[src/rtl/rv32_pkg.sv]
// rv32_pkg: shared widths and arbitration-port enum for the writeback arbiter.
package rv32_pkg;
  localparam int REG_W = 5;
  localparam int DATA_W = 32;
  typedef enum logic {PORT_A = 1'b0, PORT_B = 1'b1} port_e;
endpackage

[src/rtl/rv32_scoreboard.sv]
// rv32_scoreboard: long-latency pending vector with set/clear and issue hazard detection.
module rv32_scoreboard
  import rv32_pkg::*;
(
  input  logic             clk,
  input  logic             reset_n,
  input  logic             issue_valid_i,
  input  logic             issue_long_i,
  input  logic [REG_W-1:0] rs1_i,
  input  logic [REG_W-1:0] rs2_i,
  input  logic [REG_W-1:0] rd_i,
  input  logic             clr_i,
  input  logic [REG_W-1:0] clr_rd_i,
  input  logic             wb_i,
  input  logic [REG_W-1:0] wb_rd_i,
  output logic             stall_o,
  output logic             busy_o
);
  logic [31:0] pending_q, pending_d, set_mask, clr_mask;
  logic busy_q, fwd_hit, set_en;
  always_comb begin
    // the register file reads synchronously, so a write leaving this cycle is not yet visible
    fwd_hit = wb_i && wb_rd_i != '0 && (wb_rd_i == rs1_i || wb_rd_i == rs2_i);
    stall_o = issue_valid_i && (pending_q[rs1_i] || pending_q[rs2_i] || pending_q[rd_i] || fwd_hit);
    set_en = issue_valid_i && !stall_o && issue_long_i && rd_i != '0;
    set_mask = set_en ? 32'd1 << rd_i : '0;
    clr_mask = clr_i ? 32'd1 << clr_rd_i : '0;
    pending_d = ((pending_q & ~clr_mask) | set_mask) & ~32'd1;
  end
  always_ff @(posedge clk or negedge reset_n) begin
    if (!reset_n) begin
      pending_q <= '0;
      busy_q <= 1'b0;
    end else begin
      pending_q <= pending_d;
      busy_q <= |pending_d;
    end
  end
  assign busy_o = busy_q;
endmodule

[src/rtl/rv32_wb_arbiter.sv]
// rv32_wb_arbiter: round-robin writeback arbiter between the pipeline and a long-latency unit,
// with a registered register-file write port and issue scoreboard.
module rv32_wb_arbiter
  import rv32_pkg::*;
(
  input  logic              clk,
  input  logic              reset_n,
  input  logic              a_valid_in,
  input  logic [REG_W-1:0]  a_rd_in,
  input  logic [DATA_W-1:0] a_value_in,
  output logic              a_ready_out,
  input  logic              b_valid_in,
  input  logic [REG_W-1:0]  b_rd_in,
  input  logic [DATA_W-1:0] b_value_in,
  output logic              b_ready_out,
  input  logic              issue_valid_in,
  input  logic              issue_long_in,
  input  logic [REG_W-1:0]  issue_rs1_in,
  input  logic [REG_W-1:0]  issue_rs2_in,
  input  logic [REG_W-1:0]  issue_rd_in,
  output logic              stall_out,
  output logic [REG_W-1:0]  rd_out,
  output logic              rd_writeback_out,
  output logic [DATA_W-1:0] rd_value_out,
  output logic              busy_out
);
  port_e prio_q, prio_d;
  logic [REG_W-1:0] rd_q, rd_d;
  logic [DATA_W-1:0] value_q, value_d;
  logic wb_q, wb_d;
  always_comb begin
    a_ready_out = a_valid_in && (!b_valid_in || prio_q == PORT_A);
    b_ready_out = b_valid_in && !a_ready_out;
    // prio_q names the port that wins the next contended cycle
    prio_d = (a_valid_in && b_valid_in) ? (a_ready_out ? PORT_B : PORT_A) : prio_q;
    rd_d = a_ready_out ? a_rd_in : b_ready_out ? b_rd_in : rd_q;
    value_d = a_ready_out ? a_value_in : b_ready_out ? b_value_in : value_q;
    wb_d = (a_ready_out || b_ready_out) && rd_d != '0;
  end
  always_ff @(posedge clk or negedge reset_n) begin
    if (!reset_n) begin
      prio_q <= PORT_A;
      rd_q <= '0;
      value_q <= '0;
      wb_q <= 1'b0;
    end else begin
      prio_q <= prio_d;
      rd_q <= rd_d;
      value_q <= value_d;
      wb_q <= wb_d;
    end
  end
  rv32_scoreboard u_scoreboard (
    .clk          (clk),
    .reset_n      (reset_n),
    .issue_valid_i(issue_valid_in),
    .issue_long_i (issue_long_in),
    .rs1_i        (issue_rs1_in),
    .rs2_i        (issue_rs2_in),
    .rd_i         (issue_rd_in),
    .clr_i        (b_ready_out),
    .clr_rd_i     (b_rd_in),
    .wb_i         (wb_q),
    .wb_rd_i      (rd_q),
    .stall_o      (stall_out),
    .busy_o       (busy_out)
  );
  assign rd_out = rd_q;
  assign rd_value_out = value_q;
  assign rd_writeback_out = wb_q;
endmodule

[config.mk]
export PLATFORM = ihp-sg13g2
export DESIGN_NAME = rv32_wb_arbiter
export DESIGN_NICKNAME = d
export VERILOG_FILES = /design/src/rtl/rv32_pkg.sv /design/src/rtl/rv32_scoreboard.sv /design/src/rtl/rv32_wb_arbiter.sv
export SDC_FILE = /design/constraint.sdc
export NUM_CORES = 1
export LEC_CHECK = 0
export BUFFER_PORTS_ARGS = -buffer_cell sg13g2_buf_4
export CORE_ASPECT_RATIO = 1.4
export CORE_MARGIN = 25
export CORE_UTILIZATION = 50
export DETAILED_ROUTE_END_ITERATION = 8
export PLACE_DENSITY = 0.77
export SETUP_SLACK_MARGIN = 0.3
export SYNTH_ARGS = -nofsm -noshare
export SYNTH_HDL_FRONTEND = slang
export SYNTH_SLANG_ARGS = --single-unit
[constraint.sdc]
create_clock -name clk -period 3.7 [get_ports clk]
set_input_delay 0.74 -clock clk [delete_from_list [all_inputs] [get_ports clk]]
set_output_delay 0.74 -clock clk [all_outputs]
set_load 0.01 [all_outputs]
==> Implementation_results.wiki, run 1 <==
{| class="wikitable"
! Metric !! Value
|-
| Result of the run || finished with violations
|-
| Failing checks || max-fanout violations
|-
| Antenna cells || 0
|-
| Maximum fanout along the worst path || 7
|-
| Sequential Power Share || 46.6%
|-
| Number of cells traversed by the worst hold path || 1
|-
| Count of buffering cells on the critical path with inverters included || 3
|-
| CTS clk-pin slew, worst paths || 0.03 ns
|-
| Number of nets at the end of the flow || 828
|-
| Power density relative to cell area || 250 nW/um^2
|-
| Largest cells by area after synthesis || dfrbpq_1 38%, o21ai_1 12%, mux2_1 11%
|-
| Root buf cell || buf_8
|-
| First-pass GRT wire length || 36,800 um
|-
| Crit. End Element || output pin
|-
| DRC violation count after routing || 0
|-
| Main synth FF type || dfrbpq_1
|-
| Effective utilization at floorplan || 51.6%
|-
| Syn Area/Cell || 15.6 um^2
|-
| Static leakage power || 0.466 uW
|-
| Yosys warning count || 1
|-
| Total vias in the final route || 5,217
|-
| Max-capacitance violation count || 0
|-
| Hold WC Path Type || register to register
|-
| VDD IR max || 3.10 mV
|-
| Initial antenna violation count || 0
|-
| Count of unique library cells instantiated by Yosys || 34
|-
| Count of fill cells added during filler insertion || 855
|-
| Number of global-route vias before repair || 5,051
|-
| Register bit count reported by yosys || 71
|-
| Headroom to the max-slew limit || 83.6%
|-
| Category of the most critical setup path || primary input to output pin
|-
| Transition at the pin with the smallest max-transition slack || 0.411 ns
|-
| Mean routed wirelength per cell || 32.6 um
|-
| # port buffers || 136
|-
| Most used cell along the critical path || buf_4
|-
| Reported net switching power || 673 uW
|-
| TritonCTS clock tree || built
|-
| Overall die height || 209 um
|-
| CP cell instances || buf_4 -> buf_1 -> mux4_1 -> nor2b_1 -> nor4_1 -> or4_1 -> nor4_2 -> and2_1 -> a21oi_1 -> buf_4
|-
| Layout-stage area growth over the synthesis result || 28.4%
|-
| Placer Congestion || 0.582
|-
| Sequential area share after synthesis || 38.4%
|-
| Detailed router's first-iteration violation count || 483
|-
| Logic pwr share || 21.9%
|-
| Most frequent cell after synthesis || o21ai_1
|-
| Full die area || 34,300 um^2
|-
| Final worst clock skew || 0.00317 ns
|-
| Global-route usage over all layers || 9.58%
|-
| Share of the cycle needed by the critical path after routing || 83.2%
|-
| Most numerous cell types in the synthesized netlist || 115 x o21ai_1, 71 x dfrbpq_1, 53 x mux2_1
|-
| Max-fanout violation count || 1
|-
| Yosys top cell by area || dfrbpq_1
|-
| Reg2reg end || u_scoreboard.busy_o$_DFF_PN0_
|-
| Clock Latency Late Sink || 0.29 ns
|-
| Detailed placement HPWL || 19,900 um
|-
| Vias per cell || 7.05
|-
| Gr ovfl total || 0
|-
| Final setup violating endpoints || 0
|-
| Fmax achieved || 325 MHz
|-
| Final Hold Fails || 0
|-
| R2r startpoint || prio_q$_DFFE_PN0P_
|-
| Proportion of power drawn by the clock network || 31.4%
|-
| Minimum setup slack among reg-to-reg paths || 1.60 ns
|-
| Internal power || 2240 uW
|-
| Detailed-router iteration count before antenna repair || 5
|-
| Row Count || 41
|-
| Cell count of the worst reg-to-reg path || 8
|-
| Die width || 164 um
|-
| Sink count of the clock tree || 71
|-
| Maximum number of pins on one net before global-route repair || 17
|-
| Top Family by Delay on Critical Path || simple AND/OR/NAND/NOR gates
|-
| Cts repair resizes || 0
|-
| Maximum count of clock buffers along a single path || 2
|-
| Mapped Cells || 582
|-
| Min cycle time layout || 3.08 ns
|-
| Antenna viol nets, final || 0
|-
| Ratio of cells with drive above 1 in the final layout || 21.2%
|-
| Net Count, Synth || 677
|-
| Critical path startpoint category || primary input
|-
| Core box area || 17,600 um^2
|-
| Delay of the slowest critical-path stage || 0.30 ns
|-
| Cell area after synthesis || 9060 um^2
|-
| Num tapcells || 0
|-
| Number of top-level pins || 137
|-
| Post-CTS setup-driven buffer insertion count || 0
|-
| TritonCTS buffer count || 17
|-
| Fraction of synthesized cell area taken by the top area cell type || 38.4%
|-
| Switching Share || 23.1%
|-
| Worst Path Required || 2.96 ns
|-
| Final wirelength || 24,100 um
|-
| Fin Hold WS || 0.308 ns
|-
| Arrival time at the worst endpoint || 2.34 ns
|-
| Max H-tree Level || 4
|-
| Fin. max-slew vios || 0
|-
| Total design power || 2910 uW
|-
| Number of hold buffers added after CTS || 0
|-
| Worst hold path startpoint || prio_q$_DFFE_PN0P_
|-
| Sum of negative setup slack || 0 ns
|-
| Cell with the biggest individual delay on the critical path || mux4_1
|-
| RSZ-0062 raised after global routing || no
|-
| Hold Crit Endpoint || prio_q$_DFFE_PN0P_
|}
## metrics by stage
| step | worst slack, ns | area (um^2) | cells | utilization (%) |
|---|---|---|---|---|
| 2_1_floorplan | 1.15 | 9060 | 582 | - |
| 6_report | 0.621 | 11600 | 740 | 66.2 |
| 4_1_cts | 0.642 | 11600 | 740 | 66.2 |
| 3_5_place_dp | 0.647 | 10800 | 714 | 61.7 |
| 3_3_place_gp | 0.700 | 10800 | 714 | 61.7 |
| 5_1_grt | 0.519 | 11600 | 740 | 66.2 |
## worst register-to-register path, stage by stage, from the launching register on
cell and delay [ns]:
dfrbpq_1 0.21, nand2b_1 0.16, nand4_1 0.39, o21ai_1 0.23, nand4_1 0.15, or4_1 0.20, nor4_1 0.26, nand3_1 0.15
or4_1 0.23
## registers in the layout, indices dropped and copies added, names as in the netlist
register / cells
rd_out: 5
u_scoreboard.busy_o: 1
u_scoreboard.pending_q: 31
prio_q: 1
rd_value_out: 32
rd_writeback_out: 1
## power groups by stage
stage	registers (uW)	logic, uW	clock network [uW]
after global routing	1370	689	964
after global placement	1360	615	0
after CTS	1350	636	928
after floorplan	1330	352	0
final	1360	639	914
after detailed placement	1360	633	0
## area by class of cell
| type | instances | area, um^2 | share of cell area (%) |
|---|---|---|---|
| clock buffers | 17 | 749 | 6.44 |
| inverters | 45 | 245 | 2.11 |
| repair buffers | 182 | 2310 | 19.8 |
| clock inverters | 9 | 49.0 | 0.421 |
| multi-input cells | 416 | 4800 | 41.3 |
| flip-flops and latches | 71 | 3480 | 29.9 |
## per-layer routing
metal   wire [um]  vias to the layer above  GRT usage, %
Metal5         15                        -             0
Metal4       1820                        4         0.865
Metal3       9970                      315          13.7
Metal2      12300                     2436          24.9
Metal1          -                     2462             -
## worst max path at each step
stage | from | end | slack, ns | cells after the start
floorplan | issue_rs2_in[3] | stall_out | 1.15 | 8
global placement | issue_rs2_in[2] | stall_out | 0.70 | 10
detailed placement | issue_rs2_in[2] | stall_out | 0.65 | 10
CTS | issue_rs2_in[2] | stall_out | 0.64 | 10
global route | issue_rs2_in[2] | stall_out | 0.52 | 10
finish | issue_rs2_in[2] | stall_out | 0.62 | 10
## placed cells by master, fill, tap and decap left out, drive strengths merged, types with 6 or more instances in the layout
master,count
dfrbpq,71
mux2,54
nand3,10
xor2,6
nor3,12
nand2,28
a21oi,12
mux4,11
inv,54
xnor2,6
o21ai,115
nor2,22
nand4,13
a22oi,34
or2,11
and2,9
nand2b,26
nor2b,10
nor4,13
buf,199
## logic make-up after synthesis
kind of cell / count (synthesis) / share of synthesized area [%]
simple gates: 170 / 17.6
compound gates: 169 / 18.0
buf+inv: 95 / 8.61
flops: 71 / 38.4
mux: 65 / 15.5
xor+xnor: 12 / 1.92
(Power assumes the default switching activity.)
==> run 2, diff against run 1 <==
--- a/config.mk
+++ b/config.mk
@@ -5,12 +5,13 @@
 export SDC_FILE = /design/constraint.sdc
 export NUM_CORES = 1
 export LEC_CHECK = 0
+export ABC_AREA = 1
 export BUFFER_PORTS_ARGS = -buffer_cell sg13g2_buf_4
 export CORE_ASPECT_RATIO = 1.4
 export CORE_MARGIN = 25
 export CORE_UTILIZATION = 50
 export DETAILED_ROUTE_END_ITERATION = 8
-export PLACE_DENSITY = 0.77
+export PLACE_DENSITY = 0.8
 export SETUP_SLACK_MARGIN = 0.3
 export SYNTH_ARGS = -nofsm -noshare
 export SYNTH_HDL_FRONTEND = slang
==> constraint.sdc (replaced) <==
create_clock -name clk -period 2.8 [get_ports clk]
set_input_delay 0.56 -clock clk [delete_from_list [all_inputs] [get_ports clk]]
set_output_delay 0.56 -clock clk [all_outputs]
set_load 0.01 [all_outputs]
==> Implementation_results.wiki, run 2 <==
{| class="wikitable"
! Metric !! Value
|-
| Result of the run || finished with violations
|-
| Failing checks || max-fanout violations
|-
| Crit. End Element || output pin
|-
| Gr ovfl total || 0 (unchanged)
|-
| Sink count of the clock tree || 71 (unchanged)
|-
| Antenna cells || 0 (unchanged)
|-
| Category of the most critical setup path || primary input to output pin
|-
| Fraction of synthesized cell area taken by the top area cell type || 36.5% (-1.9 points)
|-
| Fin. max-slew vios || 0 (unchanged)
|-
| Most frequent cell after synthesis || nand2_1
|-
| Sequential Power Share || 46.8% (+0.2 points)
|-
| Cell area after synthesis || 9540 um^2 (+5.3%)
|-
| Headroom to the max-slew limit || 86.2% (+2.6 points)
|-
| Switching Share || 22.0% (-1.2 points)
|-
| Transition at the pin with the smallest max-transition slack || 0.347 ns (-0.0642 ns)
|-
| Antenna viol nets, final || 0 (unchanged)
|-
| Maximum count of clock buffers along a single path || 2 (unchanged)
|-
| Net Count, Synth || 855 (+26%)
|-
| Internal power || 2660 uW (+19%)
|-
| Post-CTS setup-driven buffer insertion count || 0 (unchanged)
|-
| Die width || 167 um (+1.8%)
|-
| VDD IR max || 4.23 mV (+36%)
|-
| Sum of negative setup slack || 0 ns (unchanged)
|-
| First-pass GRT wire length || 40,500 um (+10%)
|-
| Vias per cell || 6.23 (-12%)
|-
| Max-capacitance violation count || 0 (unchanged)
|-
| Detailed placement HPWL || 22,400 um (+13%)
|-
| Leading cell type in the layout, fill and taps excluded || nand2_1
|-
| Hold WC Path Type || register to register
|-
| Logic pwr share || 17.4% (-4.5 points)
|-
| Clock Latency Late Sink || 0.29 ns (about the same)
|-
| Initial antenna violation count || 0 (unchanged)
|-
| Yosys warning count || 1 (unchanged)
|-
| CTS clk-pin slew, worst paths || 0.03 ns (about the same)
|-
| Full die area || 35,600 um^2 (+3.8%)
|-
| Final setup violating endpoints || 0 (unchanged)
|-
| TritonCTS buffer count || 17 (unchanged)
|-
| Placer Congestion || 0.594 (+1.9%)
|-
| Final worst clock skew || 0.00406 ns (+0.000898 ns)
|-
| Most used cells in the layout excluding fill and tap cells || 195 x nand2_1, 136 x buf_4, 123 x nand3_1
|-
| Root buf cell || buf_8
|-
| TritonCTS clock tree || built
|-
| Fin Hold WS || 0.310 ns (+0.00228 ns)
|-
| Register area || 3480 um^2 (unchanged)
|-
| Number of nets at the end of the flow || 1,028 (+24%)
|-
| Fmax achieved || 424 MHz
|-
| Number of global-route vias before repair || 5,620 (+11%)
|-
| # port buffers || 136 (unchanged)
|-
| Overall die height || 213 um (+2.0%)
|-
| Critical path startpoint category || primary input
|-
| Count of unique library cells instantiated by Yosys || 32 (-5.9%)
|-
| Final wirelength || 26,800 um (+11%)
|-
| Mean routed wirelength per cell || 28.5 um (-12%)
|-
| Yosys top cell by area || dfrbpq_1
|-
| Maximum fanout along the worst path || 8 (+1)
|-
| RSZ-0062 raised after global routing || no
|-
| Worst Path Required || 2.24 ns (-0.72 ns)
|-
| Layout-stage area growth over the synthesis result || 27.4%
|-
| Row Count || 42 (+2.4%)
|-
| Area of the multi-input gates || 4990 um^2 (+4.0%)
|-
| Syn Area/Cell || 12.5 um^2 (-19%)
|-
| Count of fill cells added during filler insertion || 978 (+14%)
|-
| Global-route usage over all layers || 10.1% (+0.53 points)
|-
| Largest cells by area after synthesis || dfrbpq_1 36%, nand2_1 15%, nand3_1 12%
|-
| Power density relative to cell area || 280 nW/um^2 (+12%)
|-
| Ratio of cells with drive above 1 in the final layout || 23.4% (+2.2 points)
|-
| DRC violation count after routing || 0 (unchanged)
|-
| Number of flip-flops under the largest register name || 32 (unchanged)
|-
| Num tapcells || 0 (unchanged)
|-
| Proportion of power drawn by the clock network || 35.8% (+4.4 points)
|-
| Sequential area share after synthesis || 36.5% (-1.9 points)
|-
| Mapped Cells || 760 (+31%)
|-
| Number of top-level pins || 137 (unchanged)
|-
| Min cycle time layout || 2.36 ns
|-
| Total vias in the final route || 5,859 (+12%)
|-
| Reported net switching power || 748 uW (+11%)
|-
| Detailed router's first-iteration violation count || 487 (+0.83%)
|-
| Max H-tree Level || 4 (unchanged)
|-
| Most numerous cell types in the synthesized netlist || 195 x nand2_1, 123 x nand3_1, 71 x dfrbpq_1
|-
| Core box area || 18,400 um^2 (+5.0%)
|-
| Maximum number of pins on one net before global-route repair || 17 (unchanged)
|-
| Register bit count reported by yosys || 71 (unchanged)
|-
| Detailed-router iteration count before antenna repair || 5 (unchanged)
|-
| Share of the cycle needed by the critical path after routing || 84.3%
|-
| Arrival time at the worst endpoint || 1.80 ns (-0.54 ns)
|-
| Final Hold Fails || 0 (unchanged)
|-
| Main synth FF type || dfrbpq_1
|-
| Static leakage power || 0.479 uW (+3.0%)
|-
| Max-fanout violation count || 1 (unchanged)
|-
| Effective utilization at floorplan || 51.7% (+0.11 points)
|}
## run 2: kinds of logic (layout without fill, tap and decap cells)
group                     Yosys count  after routing  synth area share [%]
and+or+nand+nor                   499            499                  44.2
buffers and inverters             116            296                  11.2
DFF                                71             71                  36.5
AOI/OAI and AO/OA                  61             61                  5.97
xor gates and xnor gates            9              9                  1.37
muxes                               4              4                 0.761
## run 2: power by group through the flow
stage / Clock (uW) / Sequential, uW / Combinational (uW)
global placement: 0 / 1600 / 571
finish: 1220 / 1590 / 593
detailed placement: 0 / 1600 / 586
floorplan: 0 / 1580 / 320
CTS: 1230 / 1590 / 589
global route: 1270 / 1600 / 648
## run 2: per-stage QoR
| stage | total power (uW) | cell area (um^2) | instances | util, % | setup slack [ns] |
|---|---|---|---|---|---|
| 6_report | 3410 | 12200 | 940 | 65.9 | 0.440 |
| 5_1_grt | 3520 | 12200 | 940 | 65.9 | 0.302 |
| 4_1_cts | 3410 | 12100 | 940 | 65.9 | 0.392 |
| 3_5_place_dp | 2190 | 11300 | 914 | 61.5 | 0.266 |
| 3_3_place_gp | 2170 | 11300 | 914 | 61.5 | 0.381 |
| 2_1_floorplan | 1900 | 9540 | 760 | - | 0.917 |
## run 2: worst paths after layout
path	from	end	cells after the start	slack, ns
setup / recovery	issue_rs1_in[2]	stall_out	14	0.44
hold reg to reg	prio_q$_DFFE_PN0P_	prio_q$_DFFE_PN0P_	2	0.31
max in group asynchronous	reset_n	rd_value_out[2]$_DFFE_PN0P_	4	1.55
min in group asynchronous	reset_n	rd_value_out[11]$_DFFE_PN0P_	1	0.46
hold / removal	prio_q$_DFFE_PN0P_	prio_q$_DFFE_PN0P_	2	0.31
setup reg to reg	rd_out[2]$_DFF_PN0_	u_scoreboard.busy_o$_DFF_PN0_	16	0.88
## run 2: final cells by class
cell class                 count  share of cell area, %
clock buffer                  17                   6.17
inverter                      73                   3.81
sequential                    71                   28.6
clock inverter                 9                  0.403
timing repair buffer         197                   19.9
multi-input combinational    573                   41.1
## run 2: timing repair
action | 4_1_cts | 5_1_grt
resized for setup | 0 | 2
endpoints found under the hold margin | 0 | 0
hold buffers | 0 | 0
setup endpoints to repair | 0 | 2
## run 2: critical path: stages
cell	delay (ns)
buf_4	0.10
buf_1	0.15
buf_2	0.16
nand2_1	0.08
nand3_1	0.05
nand2_1	0.05
nand2_1	0.04
nand3_1	0.10
nor2b_1	0.10
nor2_1	0.07
nand2_1	0.08
nor2_2	0.11
nor2b_1	0.06
buf_4	0.08
## run 2: per-layer routing
layer   global-route usage, %  vias up  wire length [um]
Metal1                      -     2855                 -
Metal2                   27.2     2638             13700
Metal3                   14.1      362             10700
Metal4                  0.794        4              2410
Metal5                      0        -                17
==> run 3, diff against run 2 <==
--- a/config.mk
+++ b/config.mk
@@ -5,13 +5,13 @@
 export SDC_FILE = /design/constraint.sdc
 export NUM_CORES = 1
 export LEC_CHECK = 0
-export ABC_AREA = 1
+export ABC_AREA = 0
 export BUFFER_PORTS_ARGS = -buffer_cell sg13g2_buf_4
 export CORE_ASPECT_RATIO = 1.4
 export CORE_MARGIN = 25
 export CORE_UTILIZATION = 50
 export DETAILED_ROUTE_END_ITERATION = 8
-export PLACE_DENSITY = 0.8
+export PLACE_DENSITY = 0.77
 export SETUP_SLACK_MARGIN = 0.3
 export SYNTH_ARGS = -nofsm -noshare
 export SYNTH_HDL_FRONTEND = slang
==> constraint.sdc (replaced) <==
create_clock -name clk -period 2.2 [get_ports clk]
set_input_delay 0.44 -clock clk [delete_from_list [all_inputs] [get_ports clk]]
set_output_delay 0.44 -clock clk [all_outputs]
set_load 0.01 [all_outputs]
==> Implementation_results.wiki, run 3 (synthesized netlist as in run 1, its figures left out) <==
{| class="wikitable"
! Metric !! Value
|-
| Result of the run || finished with violations
|-
| Failing checks || max-fanout violations
|-
| Number of global-route vias before repair || 5,126 (-8.8%)
|-
| Min cycle time layout || 2.03 ns
|-
| Detailed-router iteration count before antenna repair || 4 (-1)
|-
| Placer Congestion || 0.569 (-4.2%)
|-
| Num tapcells || 0 (unchanged)
|-
| Proportion of power drawn by the clock network || 31.0% (-4.8 points)
|-
| Effective utilization at floorplan || 51.6% (-0.11 points)
|-
| Arrival time at the worst endpoint || 1.59 ns (-0.21 ns)
|-
| Full die area || 34,300 um^2 (-3.7%)
|-
| Number of top-level pins || 137 (unchanged)
|-
| Total stage count of the critical path || 9 (-5)
|-
| Transition at the pin with the smallest max-transition slack || 0.280 ns (-0.0667 ns)
|-
| Final worst clock skew || 0.0128 ns (+0.00869 ns)
|-
| # port buffers || 136 (unchanged)
|-
| DRC violation count after routing || 0 (unchanged)
|-
| First-pass GRT wire length || 37,400 um (-7.5%)
|-
| Max-fanout violation count || 1 (unchanged)
|-
| Sequential Power Share || 46.2% (-0.6 points)
|-
| Root buf cell || buf_8
|-
| Maximum number of pins on one net before global-route repair || 17 (unchanged)
|-
| Most used cells in the layout excluding fill and tap cells || 133 x buf_4, 115 x o21ai_1, 81 x buf_1
|-
| Gr ovfl total || 0 (unchanged)
|-
| Share of the cycle needed by the critical path after routing || 92.1%
|-
| Antenna viol nets, final || 0 (unchanged)
|-
| Delay of the slowest critical-path stage || 0.23 ns (+0.07 ns)
|-
| Total vias in the final route || 5,379 (-8.2%)
|-
| Internal power || 3820 uW (+44%)
|-
| Total design power || 4980 uW (+46%)
|-
| R2r startpoint || u_scoreboard.pending_q[12]$_DFF_PN0_
|-
| Ratio of cells with drive above 1 in the final layout || 24.6% (+1.2 points)
|-
| Static leakage power || 0.441 uW (-8.0%)
|-
| Number of nets at the end of the flow || 873 (-15%)
|-
| Fmax achieved || 493 MHz
|-
| Power density relative to cell area || 408 nW/um^2 (+46%)
|-
| Detailed placement HPWL || 20,600 um (-8.3%)
|-
| Logic pwr share || 22.8% (+5.4 points)
|-
| Non-filler cells, final || 785 (-16%)
|-
| Sum of negative setup slack || 0 ns (unchanged)
|-
| Switching Share || 23.3% (+1.4 points)
|-
| Final Hold Fails || 0 (unchanged)
|-
| Final wirelength || 25,300 um (-5.6%)
|-
| CP cell instances || buf_16 -> mux2_1 -> a221oi_1 -> nor4_1 -> or4_1 -> nor4_2 -> and2_2 -> a21oi_2 -> buf_8
|-
| Crit. Startpoint || issue_rs2_in[3]
|-
| Core box area || 17,600 um^2 (-4.8%)
|-
| Count of buffering cells on the critical path with inverters included || 2 (-2)
|-
| Reg2reg end || u_scoreboard.pending_q[26]$_DFF_PN0_
|-
| Final setup violating endpoints || 0 (unchanged)
|-
| Vias per cell || 6.85 (+9.9%)
|-
| Top Family by Delay on Critical Path || simple AND/OR/NAND/NOR gates
|-
| Number of flip-flops under the largest register name || 32 (unchanged)
|-
| Leading cell type in the layout, fill and taps excluded || buf_4
|-
| Critical path startpoint category || primary input
|-
| CTS clk-pin slew, worst paths || 0.03 ns (about the same)
|-
| Maximum fanout along the worst path || 6 (-2)
|-
| Antenna cells || 0 (unchanged)
|-
| VDD IR max || 8.45 mV (+100%)
|-
| Max-capacitance violation count || 0 (unchanged)
|-
| Sink count of the clock tree || 71 (unchanged)
|-
| Detailed router's first-iteration violation count || 384 (-21%)
|-
| Initial antenna violation count || 0 (unchanged)
|-
| Reported net switching power || 1160 uW (+55%)
|-
| Maximum count of clock buffers along a single path || 2 (unchanged)
|-
| Cell count of the worst reg-to-reg path || 14 (-2)
|-
| Overall die height || 209 um (-1.9%)
|-
| RSZ-0062 raised after global routing || yes
|-
| Number of placed cells counting well taps || 742 (-19%)
|-
| Headroom to the max-slew limit || 88.8% (+2.7 points)
|-
| Worst setup path endpoint || stall_out
|-
| Mean routed wirelength per cell || 32.3 um (+13%)
|-
| Layout-stage area growth over the synthesis result || 34.7%
|-
| Minimum setup slack among reg-to-reg paths || 0.30 ns (-0.58 ns)
|-
| Cell with the biggest individual delay on the critical path || or4_1
|-
| Fin. max-slew vios || 0 (unchanged)
|-
| Clock Latency Late Sink || 0.30 ns (about the same)
|-
| Crit. End Element || output pin
|-
| Global-route usage over all layers || 9.83% (-0.28 points)
|-
| Fin Hold WS || 0.316 ns (+0.00617 ns)
|-
| TritonCTS clock tree || built
|-
| Max H-tree Level || 4 (unchanged)
|-
| Row Count || 41 (-2.4%)
|-
| Category of the most critical setup path || primary input to output pin
|-
| TritonCTS buffer count || 17 (unchanged)
|-
| Worst Path Required || 1.76 ns (-0.48 ns)
|-
| Hold WC Path Type || register to register
|-
| Die width || 164 um (-1.8%)
|}
==> run 3: worst min path at each step <==
| stage | start | to | slack, ns | cells past startpoint |
|---|---|---|---|---|
| 6_report | prio_q$_DFFE_PN0P_ | prio_q$_DFFE_PN0P_ | 0.32 | 1 |
| 5_1_grt | b_value_in[27] | rd_value_out[27]$_DFFE_PN0P_ | 0.30 | 3 |
| 4_1_cts | b_value_in[25] | rd_value_out[25]$_DFFE_PN0P_ | 0.30 | 3 |
| 3_5_place_dp | prio_q$_DFFE_PN0P_ | prio_q$_DFFE_PN0P_ | 0.30 | 1 |
| 3_3_place_gp | prio_q$_DFFE_PN0P_ | prio_q$_DFFE_PN0P_ | 0.30 | 1 |
| 2_1_floorplan | prio_q$_DFFE_PN0P_ | prio_q$_DFFE_PN0P_ | 0.28 | 1 |
==> run 3: worst reg2reg max path, stage delays in order (launching register included) <==
cell	delay, ns
dfrbpq_2	0.18
buf_1	0.10
mux2_1	0.14
nor2_2	0.05
nor4_1	0.05
or4_1	0.25
nor4_2	0.17
buf_1	0.10
buf_2	0.08
buf_8	0.07
nand4_1	0.15
buf_1	0.11
nand2b_2	0.13
buf_1	0.09
o21ai_1	0.07
==> run 3: timing repair <==
action | in CTS | in global routing
hold buffers | 0 | 0
setup buffers | 6 | 11
gates resized for setup | 15 | 23
pin swaps | 8 | 13
setup endpoints to repair | 2 | 23
hold endpoints to repair | 0 | 0
==> run 3: stage by stage <==
step	utilization [%]	area, um^2	setup WS, ns
finish	69.5	12200	0.173
global route	69.5	12200	0.111
CTS	68.5	12000	0.211
detailed placement	63.0	11100	0.0231
global placement	63.0	11100	0.0545
floorplan	-	9110	0.259
==> run 3: per-layer routing <==
layer | share of wire, % | wire [um] | track usage, %
Metal2 | 53 | 13400 | 26.3
Metal5 | 0 | 0 | 0
Metal3 | 39 | 9910 | 13.5
Metal4 | 7.7 | 1960 | 0.956
==> run 3: layout make-up <==
cell class / instances / area [um^2]
Clock buffer: 17 / 749
Clock inverter: 9 / 49.0
Fill cell: 823 / 5360
Inverter: 45 / 245
Multi-Input combinational cell: 416 / 4860
Sequential cell: 71 / 3510
Timing Repair Buffer: 227 / 2790
==> run 3: power groups by stage <==
stage	registers [uW]	clock network [uW]	logic, uW
6_report	2300	1540	1140
2_1_floorplan	2240	0	598
5_1_grt	2330	1620	1230
3_3_place_gp	2290	0	1060
4_1_cts	2290	1560	1100
3_5_place_dp	2300	0	1080
